[config.mk]
export PLATFORM = asap7
export DESIGN_NAME = mem_bridge
export DESIGN_NICKNAME = d
export VERILOG_FILES = /design/src/rtl/mem_bridge.sv
export SDC_FILE = /design/constraint.sdc
export NUM_CORES = 1
export LEC_CHECK = 0
export BUFFER_PORTS_ARGS = -buffer_cell BUFx2_ASAP7_75t_R
export CAP_MARGIN = 5
export CORE_ASPECT_RATIO = 0.8
export CORE_MARGIN = 1
export CORE_UTILIZATION = 42
export CORNER = TC
export DETAILED_ROUTE_END_ITERATION = 8
export PLACE_DENSITY = 0.66
export SLEW_MARGIN = 25
export SYNTH_ARGS = -nofsm -noshare
export SYNTH_HDL_FRONTEND = slang
export SYNTH_SLANG_ARGS = --single-unit
[constraint.sdc]
# times in ps, capacitances in fF
create_clock -name clk -period 430 [get_ports clk]
set_input_delay 86 -clock clk [delete_from_list [all_inputs] [get_ports clk]]
set_output_delay 86 -clock clk [all_outputs]
set_load 2 [all_outputs]
[src/rtl/mem_bridge.sv]
// mem_bridge: turns the multicycle controller's held read/write strobes into a
// single request/acknowledge transaction on the external memory bus, stalling
// the controller until the bus completes.
// Optional feature macro: MEM_BRIDGE_TIMEOUT_EN -- adds a REQ-state watchdog
// that abandons a transaction after TIMEOUT_CYCLES cycles without bus_ack and
// pulses bus_err. With the macro undefined, REQ waits for bus_ack forever.
//
// Handshake: the controller raises mem_read/mem_write and holds them while
// stall = 1; the transaction is complete in the cycle stall drops (DONE).
// On the bus side bus_req stays high with stable bus_we/bus_addr/bus_wdata
// until the cycle memory returns its one-cycle bus_ack; bus_rdata is sampled
// in that same cycle.
module mem_bridge #(
  parameter int TIMEOUT_CYCLES = 16
) (
  input  logic        clk,
  input  logic        rst,
  input  logic        mem_read,
  input  logic        mem_write,
  input  logic [31:0] addr,
  input  logic [31:0] wdata,
  output logic        stall,
  output logic [31:0] rdata,
  output logic        rdata_valid,
  output logic        bus_req,
  output logic        bus_we,
  output logic [31:0] bus_addr,
  output logic [31:0] bus_wdata,
  input  logic        bus_ack,
  input  logic [31:0] bus_rdata,
  output logic        bus_err,
  output logic [1:0]  o_dbg_state
);

  // The watchdog counter is 8 bits wide, so the limit must fit in it.
  if (TIMEOUT_CYCLES < 1 || TIMEOUT_CYCLES > 256) begin : g_bad_timeout
    $error("mem_bridge: TIMEOUT_CYCLES must be in 1..256");
  end

  typedef enum logic [1:0] {
    ST_IDLE = 2'd0,
    ST_REQ  = 2'd1,
    ST_DONE = 2'd2
  } state_t;

  state_t      r_state;
  state_t      w_next_state;
  logic        w_strobe;
  logic        w_start;
  logic        w_timeout;
  logic        r_we;
  logic [31:0] r_addr;
  logic [31:0] r_wdata;
  logic [31:0] r_rdata;

  assign w_strobe = mem_read | mem_write;
  assign w_start  = (r_state == ST_IDLE) && w_strobe;

`ifdef MEM_BRIDGE_TIMEOUT_EN
  localparam logic [7:0] LP_LAST_CNT = 8'(TIMEOUT_CYCLES - 1);

  logic [7:0] r_cnt;
  logic       r_timed_out;

  // Timeout fires only when no ack arrives, so a coincident ack wins.
  assign w_timeout = (r_state == ST_REQ) && !bus_ack && (r_cnt == LP_LAST_CNT);

  // Watchdog: clear on entry to REQ, count each REQ cycle without ack.
  always_ff @(posedge clk or posedge rst) begin
    if (rst) begin
      r_cnt <= 8'd0;
    end else if (w_start) begin
      r_cnt <= 8'd0;
    end else if ((r_state == ST_REQ) && !bus_ack) begin
      r_cnt <= r_cnt + 8'd1;
    end
  end

  // Remember whether the REQ -> DONE transition was caused by the watchdog.
  always_ff @(posedge clk or posedge rst) begin
    if (rst) begin
      r_timed_out <= 1'b0;
    end else if (r_state == ST_REQ) begin
      r_timed_out <= w_timeout;
    end else if (r_state == ST_DONE) begin
      r_timed_out <= 1'b0;
    end
  end
`else
  assign w_timeout = 1'b0;
`endif

  // State register.
  always_ff @(posedge clk or posedge rst) begin
    if (rst) begin
      r_state <= ST_IDLE;
    end else begin
      r_state <= w_next_state;
    end
  end

  // Next-state logic and the state-decoded outputs.
  always_comb begin
    w_next_state = r_state;
    stall        = 1'b0;
    bus_req      = 1'b0;
    rdata_valid  = 1'b0;
    bus_err      = 1'b0;
    case (r_state)
      ST_IDLE: begin
        stall = w_strobe;
        if (w_strobe) begin
          w_next_state = ST_REQ;
        end
      end
      ST_REQ: begin
        stall   = 1'b1;
        bus_req = 1'b1;
        if (bus_ack || w_timeout) begin
          w_next_state = ST_DONE;
        end
      end
      ST_DONE: begin
        rdata_valid  = !r_we;
`ifdef MEM_BRIDGE_TIMEOUT_EN
        bus_err      = r_timed_out;
`endif
        w_next_state = ST_IDLE;
      end
      default: begin
        w_next_state = ST_IDLE;
      end
    endcase
  end

  // Capture the request in IDLE so the bus side is immune to datapath changes.
  // Write wins when both strobes are high.
  always_ff @(posedge clk or posedge rst) begin
    if (rst) begin
      r_we    <= 1'b0;
      r_addr  <= 32'd0;
      r_wdata <= 32'd0;
    end else if (w_start) begin
      r_we    <= mem_write;
      r_addr  <= addr;
      r_wdata <= wdata;
    end
  end

  // Read data register: updated only by a completed or timed-out read.
  always_ff @(posedge clk or posedge rst) begin
    if (rst) begin
      r_rdata <= 32'd0;
    end else if ((r_state == ST_REQ) && !r_we) begin
      if (bus_ack) begin
        r_rdata <= bus_rdata;
      end else if (w_timeout) begin
        r_rdata <= 32'd0;
      end
    end
  end

  assign bus_we      = r_we;
  assign bus_addr    = r_addr;
  assign bus_wdata   = r_wdata;
  assign rdata       = r_rdata;
  assign o_dbg_state = r_state;

endmodule
; Word level (Yosys, flattened, before mapping)
; Index checks and enable logic that the tools add are counted.
[op_classes]
n_mux = 7
bitwise = 1
reduce_logical = 6
n_eq_ne = 4
[op_table]
columns = operator, n
row1 = $mux W32, 1
row2 = $mux W2, 2
row3 = $ne A2 B2 Y1 const B, 2
row4 = $pmux W2 S2, 1
row5 = $reduce_and A2 Y1, 2
row6 = $eq A2 B1 Y1 const B, 1
row7 = $eq A2 B2 Y1 const B, 1
row8 = $logic_and A1 B1 Y1, 2
row9 = $logic_not A2 Y1, 1
row10 = $mux W1, 2
row11 = $pmux W1 S2, 1
row12 = $logic_not A1 Y1, 1
row13 = $or A1 B1 Y1, 1
[word_totals]
word_cells = 23
inputBits = 101
output_inout_bits = 103
regBits = 99

; Depth between registers and ports, before layout
; Gate-level depths: netlist of run 1.
[logic_depth]
word_depth = 3
depth_mapped = 6
mapped_depth_nobuf = 3

; Worst setup path before layout of run 1
; No wires, ideal clock.
[synth_path]
path_type = reg2out
from = register r_state[0] (netlist: o_dbg_state[0])
to = output port bus_req
t_arrival_ps = 163.2
required_time_ps = 344.0
path_buffers = 2
path_stages_with_launch = 5
path_slack_ps = 180.8
cell_sequence = DFFASRHQNx1 > BUFx6f > INVx1 > BUFx3 > AND2x2
[synth_between]
elab_chain_len = 2
[synth_lines]
columns = item, line_no
row1 = start: declaration, 46  ; state_t r_state;
row2 = start signal: assignment, 98  ; r_state <= w_next_state;
row3 = $eq A2 B1 Y1, 109  ; case (r_state)
row4 = $mux W1, 109
row5 = end: declaration, 25  ; output logic bus_req,
; No other way between the ends.

; Worst setup path after layout of run 1
[layout_path]
from = register r_state[0] (netlist: o_dbg_state[0])
to = output port stall
[layout_between]
elab_chain_len = 2
word_cells_on_any_way = 3
cone_classes = 1 x eq/ne / 1 x mux / 1 x reduce/logical
[layout_lines]
columns = item, line_no
row1 = $eq A2 B1 Y1 or $logic_not A2 Y1 (tied branches), 109
row2 = $pmux W1 S2 (*), 109
row3 = end: declaration, 22  ; output logic stall,
; Mark *: on every way between the ends. The rest lies on a longest branch, timed or not.

==> results of run 1 <==
## synthesized netlist by cell type, drive strengths merged
cell type / n / area [um^2]
AOI21: 32 / 3.73
AND5: 32 / 3.73
AND2: 1 / 0.0875
TIEHI: 1 / 0.0437
BUF: 32 / 3.22
TIELO: 1 / 0.0437
NAND3: 1 / 0.160
INV: 134 / 5.86
AO32: 1 / 0.117
OA211: 1 / 0.117
DFFASRHQN: 99 / 37.5
OR2: 65 / 5.69
AND3: 3 / 0.262
OA21: 66 / 6.74
OR4: 1 / 0.102
## layout by cell type, fill, tap and decap left out
cell type / count
AND5x1: 32
TIELOx1: 1
AND2x2: 1
INVx4: 2
BUFx3: 6
OR4x1: 1
OR2x2: 65
BUFx6f: 2
DFFASRHQNx1: 99
AOI21x1: 32
TIEHIx1: 99
BUFx8: 2
AO32x1: 1
INVx1: 133
INVx3: 1
NAND3x1: 1
OA211x2: 1
BUFx4: 9
BUFx2: 203
OA21x2: 66
AND3x1: 3
BUFx10: 2
## power breakdown
part	switching [W]	internal, W	total, W	leakage (nW)
logic	0.000325	0.000330	0.000655	38.1
clock network	0.0000884	0.0000772	0.000166	2.44
registers	0.0000615	0.000476	0.000537	18.7
## sequential cells by signal, summed over array words and instances, names as in the netlist
name and cells:
bus_we 1, bus_addr 32, rdata 32, bus_wdata 32, o_dbg_state 2
## stage by stage
step	hold WS [ps]	worst slack (ps)
floorplan	56.2	81.5
global placement	58.3	110
detailed placement	58.0	106
CTS	35.6	78.3
global route	31.3	66.8
finish	36.6	79.1
## kinds of logic after synthesis
| logic type | count (synthesis) | synth area share |
|---|---|---|
| other cells | 2 | 0.00130 |
| flops | 99 | 0.557 |
| simple gates | 103 | 0.149 |
| buf+inv | 166 | 0.135 |
| compound gates | 100 | 0.159 |
## final cells by class
cell class / instances / share of cell area
Multi-Input combinational cell: 203 / 0.235
Tie cell: 100 / 0.0495
Tap cell: 82 / 0.0271
Clock buffer: 14 / 0.0198
Clock inverter: 2 / 0.00198
Timing Repair Buffer: 210 / 0.176
Inverter: 134 / 0.0666
Sequential cell: 99 / 0.425
## worst register-to-register path, stage by stage (launching register included)
cell	delay (ps)
DFFASRHQNx1	87
OA211x2	75
BUFx6f	46
OR2x2	63
OA21x2	18
## how the worst max path moves through the flow
| stage | from | to | slack (ps) | cells after the start |
|---|---|---|---|---|
| detailed placement | bus_ack | rdata[13] | 106 | 5 |
| floorplan | rst | bus_addr[0] | 81 | 1 |
| global route | o_dbg_state[0] | stall | 67 | 3 |
| finish | o_dbg_state[0] | stall | 79 | 3 |
| global placement | bus_ack | rdata[11] | 110 | 5 |
| CTS | o_dbg_state[0] | stall | 78 | 3 |
## routing by layer
metal	share of wire	routed length, um
M2	0.39	592
M3	0.41	621
M4	0.15	236
M5	0.054	83
M6	0	0
M7	0	0
==> out/results.txt, run 1 <==
Fillers - 871
Post-Syn Instances - 470
Post-CTS Resized - 0
Fin area - 88.4 um^2
Max_cap viols - 0
Tcrit/Tclk final - 0.816
CTS Sinks - 99
Global-route wire length before repair - 2.42 mm
Worst-path clk slew - 28 ps
Fin util - 0.566
Crit Reg-Reg Endpoint - bus_addr[1]
Area of the multi-input gates - 20.7 um^2
Vias/cell - 6.05
Standard-cell rows - 41
Routed WL - 1.53 mm
Most Crowded Layer GR - M2
Effective utilization at floorplan - 0.432
Die H - 13.3 um
Cell Chain, Critical Path - INVx1 > OA21x2 > BUFx2
Post-route ant nets - 0
Synthesized area - 67.4 um^2
CTS max path bufs - 2
Avg Inst Size Synth - 0.143 um^2
Post-CTS setup buffer count - 0
Avg WL per Cell - 1.82 um
Max H-tree Level - 3
R2R Setup Slk - 138 ps
Port buffer count - 202
# setup viols final - 0
GR Layer Usage M3 - 0.144
Number of remaining DRC errors - 0
WP data required - 344 ps
Total power - 0.00136 W
WP data arrival - 265 ps
Worst reg2reg path depth - 4
WS Path Type - flop to primary output
Layout area overhead - 31.1%
Final estimated routing congestion in global placement - 0.552
Status - finished clean
Placed Instances - 828
Power Density - 15400 nW/um^2
CP max-delay cell - DFFASRHQNx1
Routing usage on M4 - 0.0555
Largest delay contributor family on the critical path - flip-flops
Crit-path max cell delay - 87 ps
Sequential share of the synthesized area - 0.557
Worst Hold Class - input pin to asynchronous set/reset pin
#FFs+latches synth - 99
Clk_skew - 4.20 ps
Total grt overflow - 0
DP HPWL - 1.15 mm
Final hold violations - 0
Final net count - 858
Initial DRC Count - 86
Pre-antenna DRT Iters - 4
Worst relative slew slack - 0.511
Clk Latency, worst-skew pair - 65 ps
RR Startpoint - o_dbg_state[0]
Total GRT Usage - 0.0872
Synth cell types - 17
Placed Area - 86.5 um^2
RSZ-0062 raised after global routing - no
# IOs - 204
Minimum clock period - 351 ps
Core Area - 156 um^2
Root Buffer - BUFx4
Number of global-route vias before repair - 4790
VDD IR max - 4.54 mV
Die width - 16.2 um
Max-slew violation count - 0
Crit. End Element - primary output
M2 Resource Use GR - 0.207
Final cell count without fillers - 844
Type of origin of the critical path - flop
WP buf/inv - 2
Layout cell share with drive strength beyond 1 - 0.472
FMAX - 2850 MHz
Vias post-DR - 5109
Worst-path fanout max - 11
Total area of sequential cells - 37.5 um^2
Pin count of the biggest net entering global routing - 55
Worst slew pin tran - 156 ps
Fin Setup TNS - 0 ps
CTS tree - done
Syn. warnings - 1
ANT cells - 0
Post-CTS Hold Fix Bufs - 0
CTS buffer count - 9
Die Area - 216 um^2
Lkg Pwr - 59.3 nW
Note: power is estimated with default switching activity, not from simulation.
==> run 2, diff against run 1 <==
- clock period: 430 -> 360 ps (I/O delays scaled with it)
==> run 2 against run 1 <==
Net effect:
- wire length rose by 0.46%
- sequential share of layout area fell by 0.15 points
- power rose by 19%
- sequential power rose by 20%
- non-clock buffer count rose by 3
- setup slack got worse by 59 ps
- die area did not move
- worst hold slack got worse by 12 ps
- critical path type unchanged
==> out/results.txt, run 2 (synthesis gave the netlist of run 1 again) <==
Status - finished clean
Worst reg2reg path depth - 4 (unchanged)
CTS buffer count - 9 (unchanged)
Avg WL per Cell - 1.82 um (+0.10%)
Max_cap viols - 0 (unchanged)
VDD IR max - 4.99 mV (+9.9%)
DP HPWL - 1.17 mm (+1.0%)
Clk_skew - 4.40 ps (+0.195 ps)
WP buf/inv - 2 (unchanged)
Setup WS post-layout - 20.5 ps (-58.6 ps)
Effective utilization at floorplan - 0.432 (unchanged)
Int Pwr - 0.00105 W (+19%)
Root Buffer - BUFx4
Standard-cell rows - 41 (unchanged)
Clk Latency, worst-skew pair - 65 ps (about the same)
Crit-path max cell delay - 87 ps (about the same)
R2R Setup Slk - 45 ps (-93 ps)
Fin Setup TNS - 0 ps (unchanged)
Worst Hold Class - input pin to flop
Post-route ant nets - 0 (unchanged)
Core Area - 156 um^2 (unchanged)
Post-CTS Resized - 0 (unchanged)
P_sw - 0.000567 W (+19%)
Final estimated routing congestion in global placement - 0.572 (+3.6%)
CTS tree - done
Worst relative slew slack - 0.453 (-0.0577)
CP max-delay cell - DFFASRHQNx1
Comb power frac - 0.485 (+0.003)
Final net count - 861 (+0.35%)
Max H-tree Level - 3 (unchanged)
Number of remaining DRC errors - 0 (unchanged)
Seq pwr share - 0.398 (+0.002)
Pin count of the biggest net entering global routing - 65 (+18%)
WP data required - 288 ps (-56 ps)
# IOs - 204 (unchanged)
Most common cell after layout, fill and taps aside - BUFx2
Crit Reg-Reg Endpoint - bus_addr[29]
Clock share of power - 0.117 (-0.005)
Total GRT Usage - 0.0875 (+0.000320)
WP data arrival - 268 ps (+3 ps)
Post-CTS setup buffer count - 0 (unchanged)
Initial DRC Count - 104 (+21%)
Sw Ratio - 0.351 (+0.00134)
ANT cells - 0 (unchanged)
Minimum clock period - 340 ps
Type of origin of the critical path - flop
Port buffer count - 202 (unchanged)
Global-route wire length before repair - 2.44 mm (+0.83%)
Die H - 13.3 um (unchanged)
Cell Chain, Critical Path - INVx1 > OA21x2 > BUFx2
FMAX - 2950 MHz
Max-slew violation count - 0 (unchanged)
Vias post-DR - 5144 (+0.69%)
Commonest non-fill, non-tap cells in the layout - BUFx2, INVx1, DFFASRHQNx1, TIEHIx1, OA21x2
WS Path Type - flop to primary output
Tcrit/Tclk final - 0.943
Die width - 16.2 um (unchanged)
Crit path depth - 3 (unchanged)
CTS Sinks - 99 (unchanged)
Worst-path clk slew - 28 ps (about the same)
Power Density - 18200 nW/um^2 (+19%)
Worst slew pin tran - 175 ps (+18.5 ps)
RSZ-0062 raised after global routing - no
Layout area overhead - 31.5%
Number of global-route vias before repair - 4978 (+3.9%)
Crit path from - o_dbg_state[0]
Crit. End Element - primary output
Post-CTS Hold Fix Bufs - 0 (unchanged)
Worst-path fanout max - 12 (+1)
Critical Path Sink - stall
Routed WL - 1.54 mm (+0.46%)
Die Area - 216 um^2 (unchanged)
Final hold violations - 0 (unchanged)
Vias/cell - 6.07 (+0.33%)
Total grt overflow - 0 (unchanged)
Layout cell share with drive strength beyond 1 - 0.475 (+0.00207)
RR Startpoint - o_dbg_state[1]
Pre-antenna DRT Iters - 3 (-1)
Lkg Pwr - 59.9 nW (+1.0%)
Largest delay contributor family on the critical path - flip-flops
Pre-CTS WS - 74.3 ps (-31.7 ps)
# setup viols final - 0 (unchanged)
CTS max path bufs - 2 (unchanged)
[run 2: cell types whose count changed in the layout (fill, tap and decap cells not counted)]
cell and change:
BUFx8 -1, INVx4 -2, BUFx6f +3, INVx3 +3
[run 2: area by class of cell]
type | count | area, um^2
multi-input cells | 203 | 20.7
clock inverters | 3 | 0.219
tie cells | 100 | 4.37
inverters | 134 | 5.89
flip-flops and latches | 99 | 37.5
fillers | 882 | 67.3
clock buffers | 13 | 1.57
well taps | 82 | 2.39
repair buffers | 213 | 16.0
[run 2: through the flow]
stage	area [um^2]	std cells	hold slack, ps	power (W)	utilization
2_1_floorplan	71.7	568	56.2	0.00121	-
3_3_place_gp	86.9	831	58.2	0.00144	0.557
3_5_place_dp	86.9	831	58.5	0.00144	0.557
4_1_cts	88.7	847	21.6	0.00163	0.568
5_1_grt	88.7	847	17.4	0.00168	0.568
6_report	88.7	847	24.1	0.00162	0.568
[run 2: worst min path at each step]
stage	to	start	cells after the start
floorplan	rdata[0]	rdata[0]	1
finish	bus_wdata[11]	wdata[11]	2
global placement	rdata[17]	rdata[17]	1
detailed placement	rdata[30]	rdata[30]	1
global route	bus_wdata[5]	wdata[5]	2
CTS	bus_wdata[4]	wdata[4]	2
[run 2: power by group through the flow]
stage | clock (W) | sequential, W | combinational (W)
after global routing | 0.000202 | 0.000653 | 0.000826
after global placement | 0 | 0.000654 | 0.000781
after floorplan | 0 | 0.000646 | 0.000568
after CTS | 0.000192 | 0.000644 | 0.000791
final | 0.000188 | 0.000643 | 0.000785
after detailed placement | 0 | 0.000655 | 0.000789
[run 2: per-layer routing]
metal  vias to the layer above  wire length (um)  GRT usage
M7                           -                 0          0
M4                          98               227     0.0413
M6                           0                 0          0
M1                        1930                 -          -
M2                        2696               608      0.217
M5                           0                82     0.0340
M3                         420               621      0.146
==> run 3, diff against run 2 <==
- CORE_ASPECT_RATIO: 0.8 -> default
==> run 3 against run 2 <==
Net effect:
- setup slack improved by 30 ps
- flip-flop and latch count did not move
- clock-buffer cell count rose by 1
- critical path type unchanged
- via count rose by 0.89%
- die area fell by 0.15%
- wire length rose by 2.3%
- combinational power fell by 0.5%
- clock skew rose by 0.20 ps
- clock power fell by 6%
- largest power group unchanged
- register-to-register slack improved by 52 ps
- cell area fell by 0.16%
- sequential power rose by 0.6%
- highest routed layer unchanged
==> out/results.txt, run 3 (synthesis gave the netlist of run 1 again) <==
Status - finished clean
Vias/cell - 6.07 (about the same)
Tcrit/Tclk final - 0.861 (-0.0820)
Die width - 14.7 um (-9.3%)
Effective utilization at floorplan - 0.430 (-0.00253)
Setup WS post-layout - 50.0 ps (+29.5 ps)
VDD IR max - 3.45 mV (-31%)
Max_cap viols - 0 (unchanged)
# IOs - 204 (unchanged)
Placed Area - 86.9 um^2 (about the same)
Layout area overhead - 31.3%
FMAX - 3230 MHz (+9.5%)
Worst-path fanout max - 8 (-4)
WP data required - 288 ps (about the same)
# setup viols final - 0 (unchanged)
Worst Hold Class - input pin to flop
CTS tree - done
Avg WL per Cell - 1.84 um (+1.3%)
WP data arrival - 238 ps (-30 ps)
Port buffer count - 202 (unchanged)
CTS buffer count - 9 (unchanged)
CTS max path bufs - 2 (unchanged)
Crit-path max cell delay - 88 ps (about the same)
Layout cell share with drive strength beyond 1 - 0.473 (-0.00138)
Pre-antenna DRT Iters - 3 (unchanged)
Post-CTS setup buffer count - 0 (unchanged)
Worst-path clk slew - 27 ps (about the same)
Number of remaining DRC errors - 0 (unchanged)
RSZ-0062 raised after global routing - no
Worst slew pin tran - 231 ps (+55.6 ps)
Type of origin of the critical path - flop
Final hold violations - 0 (unchanged)
Clk_skew - 4.60 ps (+0.203 ps)
WS Path Type - flop to primary output
CTS Sinks - 99 (unchanged)
Total GRT Usage - 0.0903 (+0.00277)
Routed WL - 1.57 mm (+2.3%)
Clk Latency, worst-skew pair - 65 ps (about the same)
Largest delay contributor family on the critical path - flip-flops
Standard-cell rows - 46 (+12%)
Pre-CTS WS - 107 ps (+32.5 ps)
Max-slew violation count - 0 (unchanged)
Crit. End Element - primary output
Worst relative slew slack - 0.280 (-0.174)
ANT cells - 0 (unchanged)
DP HPWL - 1.16 mm (-0.61%)
Most common cell after layout, fill and taps aside - BUFx2
Total power - 0.00161 W (-0.70%)
Hold Worst Slack - 25.6 ps (+1.46 ps)
Power Density - 18100 nW/um^2 (-0.54%)
Cell Chain, Critical Path - INVx1 > OA21x2 > BUFx2
Post-CTS Hold Fix Bufs - 0 (unchanged)
Global-route wire length before repair - 2.46 mm (+0.90%)
Die Area - 215 um^2 (-0.15%)
Fin area - 88.5 um^2 (-0.16%)
Minimum clock period - 310 ps (-29.5 ps)
Fin Setup TNS - 0 ps (unchanged)
Final net count - 860 (-0.12%)
Die H - 14.7 um (+10%)
Post-CTS Resized - 0 (unchanged)
Core Area - 157 um^2 (+0.59%)
Total grt overflow - 0 (unchanged)
Pin count of the biggest net entering global routing - 100 (+54%)
WP buf/inv - 2 (unchanged)
Vias post-DR - 5190 (+0.89%)
Post-route ant nets - 0 (unchanged)
Initial DRC Count - 130 (+25%)
Lkg Pwr - 59.1 nW (-1.4%)
Commonest non-fill, non-tap cells in the layout - BUFx2, INVx1, DFFASRHQNx1, TIEHIx1, OA21x2
CP max-delay cell - DFFASRHQNx1
Final estimated routing congestion in global placement - 0.552 (-3.4%)
Number of global-route vias before repair - 5041 (+1.3%)
Max H-tree Level - 3 (unchanged)
Root Buffer - BUFx4
[run 3: cell count changes in the layout (fill, tap and decap cells not counted)]
cell    delta
BUFx2      +2
BUFx3      +2
BUFx6f     -3
BUFx8      -1
INVx3      -2
[run 3: worst paths after layout]
| kind | slack, ps | end | startpoint | cells past startpoint |
|---|---|---|---|---|
| worst max-delay path | 50 | stall | o_dbg_state[0] | 3 |
| worst min-delay path | 26 | bus_addr[15] | addr[15] | 2 |
| worst max register to register | 97 | rdata[23] | bus_we | 4 |
| worst min register to register | 57 | rdata[24] | rdata[24] | 1 |
| max in group asynchronous | 249 | bus_addr[5] | rst | 3 |
| min in group asynchronous | 32 | bus_addr[15] | rst | 3 |
[run 3: layer usage]
metal | part of all wire | up-vias | global-route usage | wire length, um
M1 | - | 1927 | - | -
M2 | 0.39 | 2751 | 0.217 | 608
M3 | 0.42 | 407 | 0.151 | 661
M4 | 0.14 | 105 | 0.0456 | 221
M5 | 0.053 | 0 | 0.0382 | 83
M6 | 0 | 0 | 0 | 0
M7 | 0 | - | 0 | 0
[run 3: stage by stage]
step / utilization / cells
floorplan: - / 568
detailed placement: 0.554 / 840
finish: 0.564 / 855
global route: 0.564 / 855
CTS: 0.564 / 855
global placement: 0.554 / 840
[run 3: area by class of cell]
| cell class | count | area, um^2 |
|---|---|---|
| Clock buffer | 14 | 1.55 |
| Inverter | 134 | 5.89 |
| Tap cell | 92 | 2.68 |
| Sequential cell | 99 | 37.5 |
| Timing Repair Buffer | 212 | 15.7 |
| Tie cell | 100 | 4.37 |
| Multi-Input combinational cell | 203 | 20.7 |
| Fill cell | 891 | 68.4 |
| Clock inverter | 1 | 0.0729 |
[run 3: power breakdown]
group | leakage [nW] | switching (W) | internal (W)
Combinational | 38.4 | 0.000386 | 0.000396
Sequential | 18.7 | 0.0000778 | 0.000569
Clock | 1.97 | 0.0000997 | 0.0000776
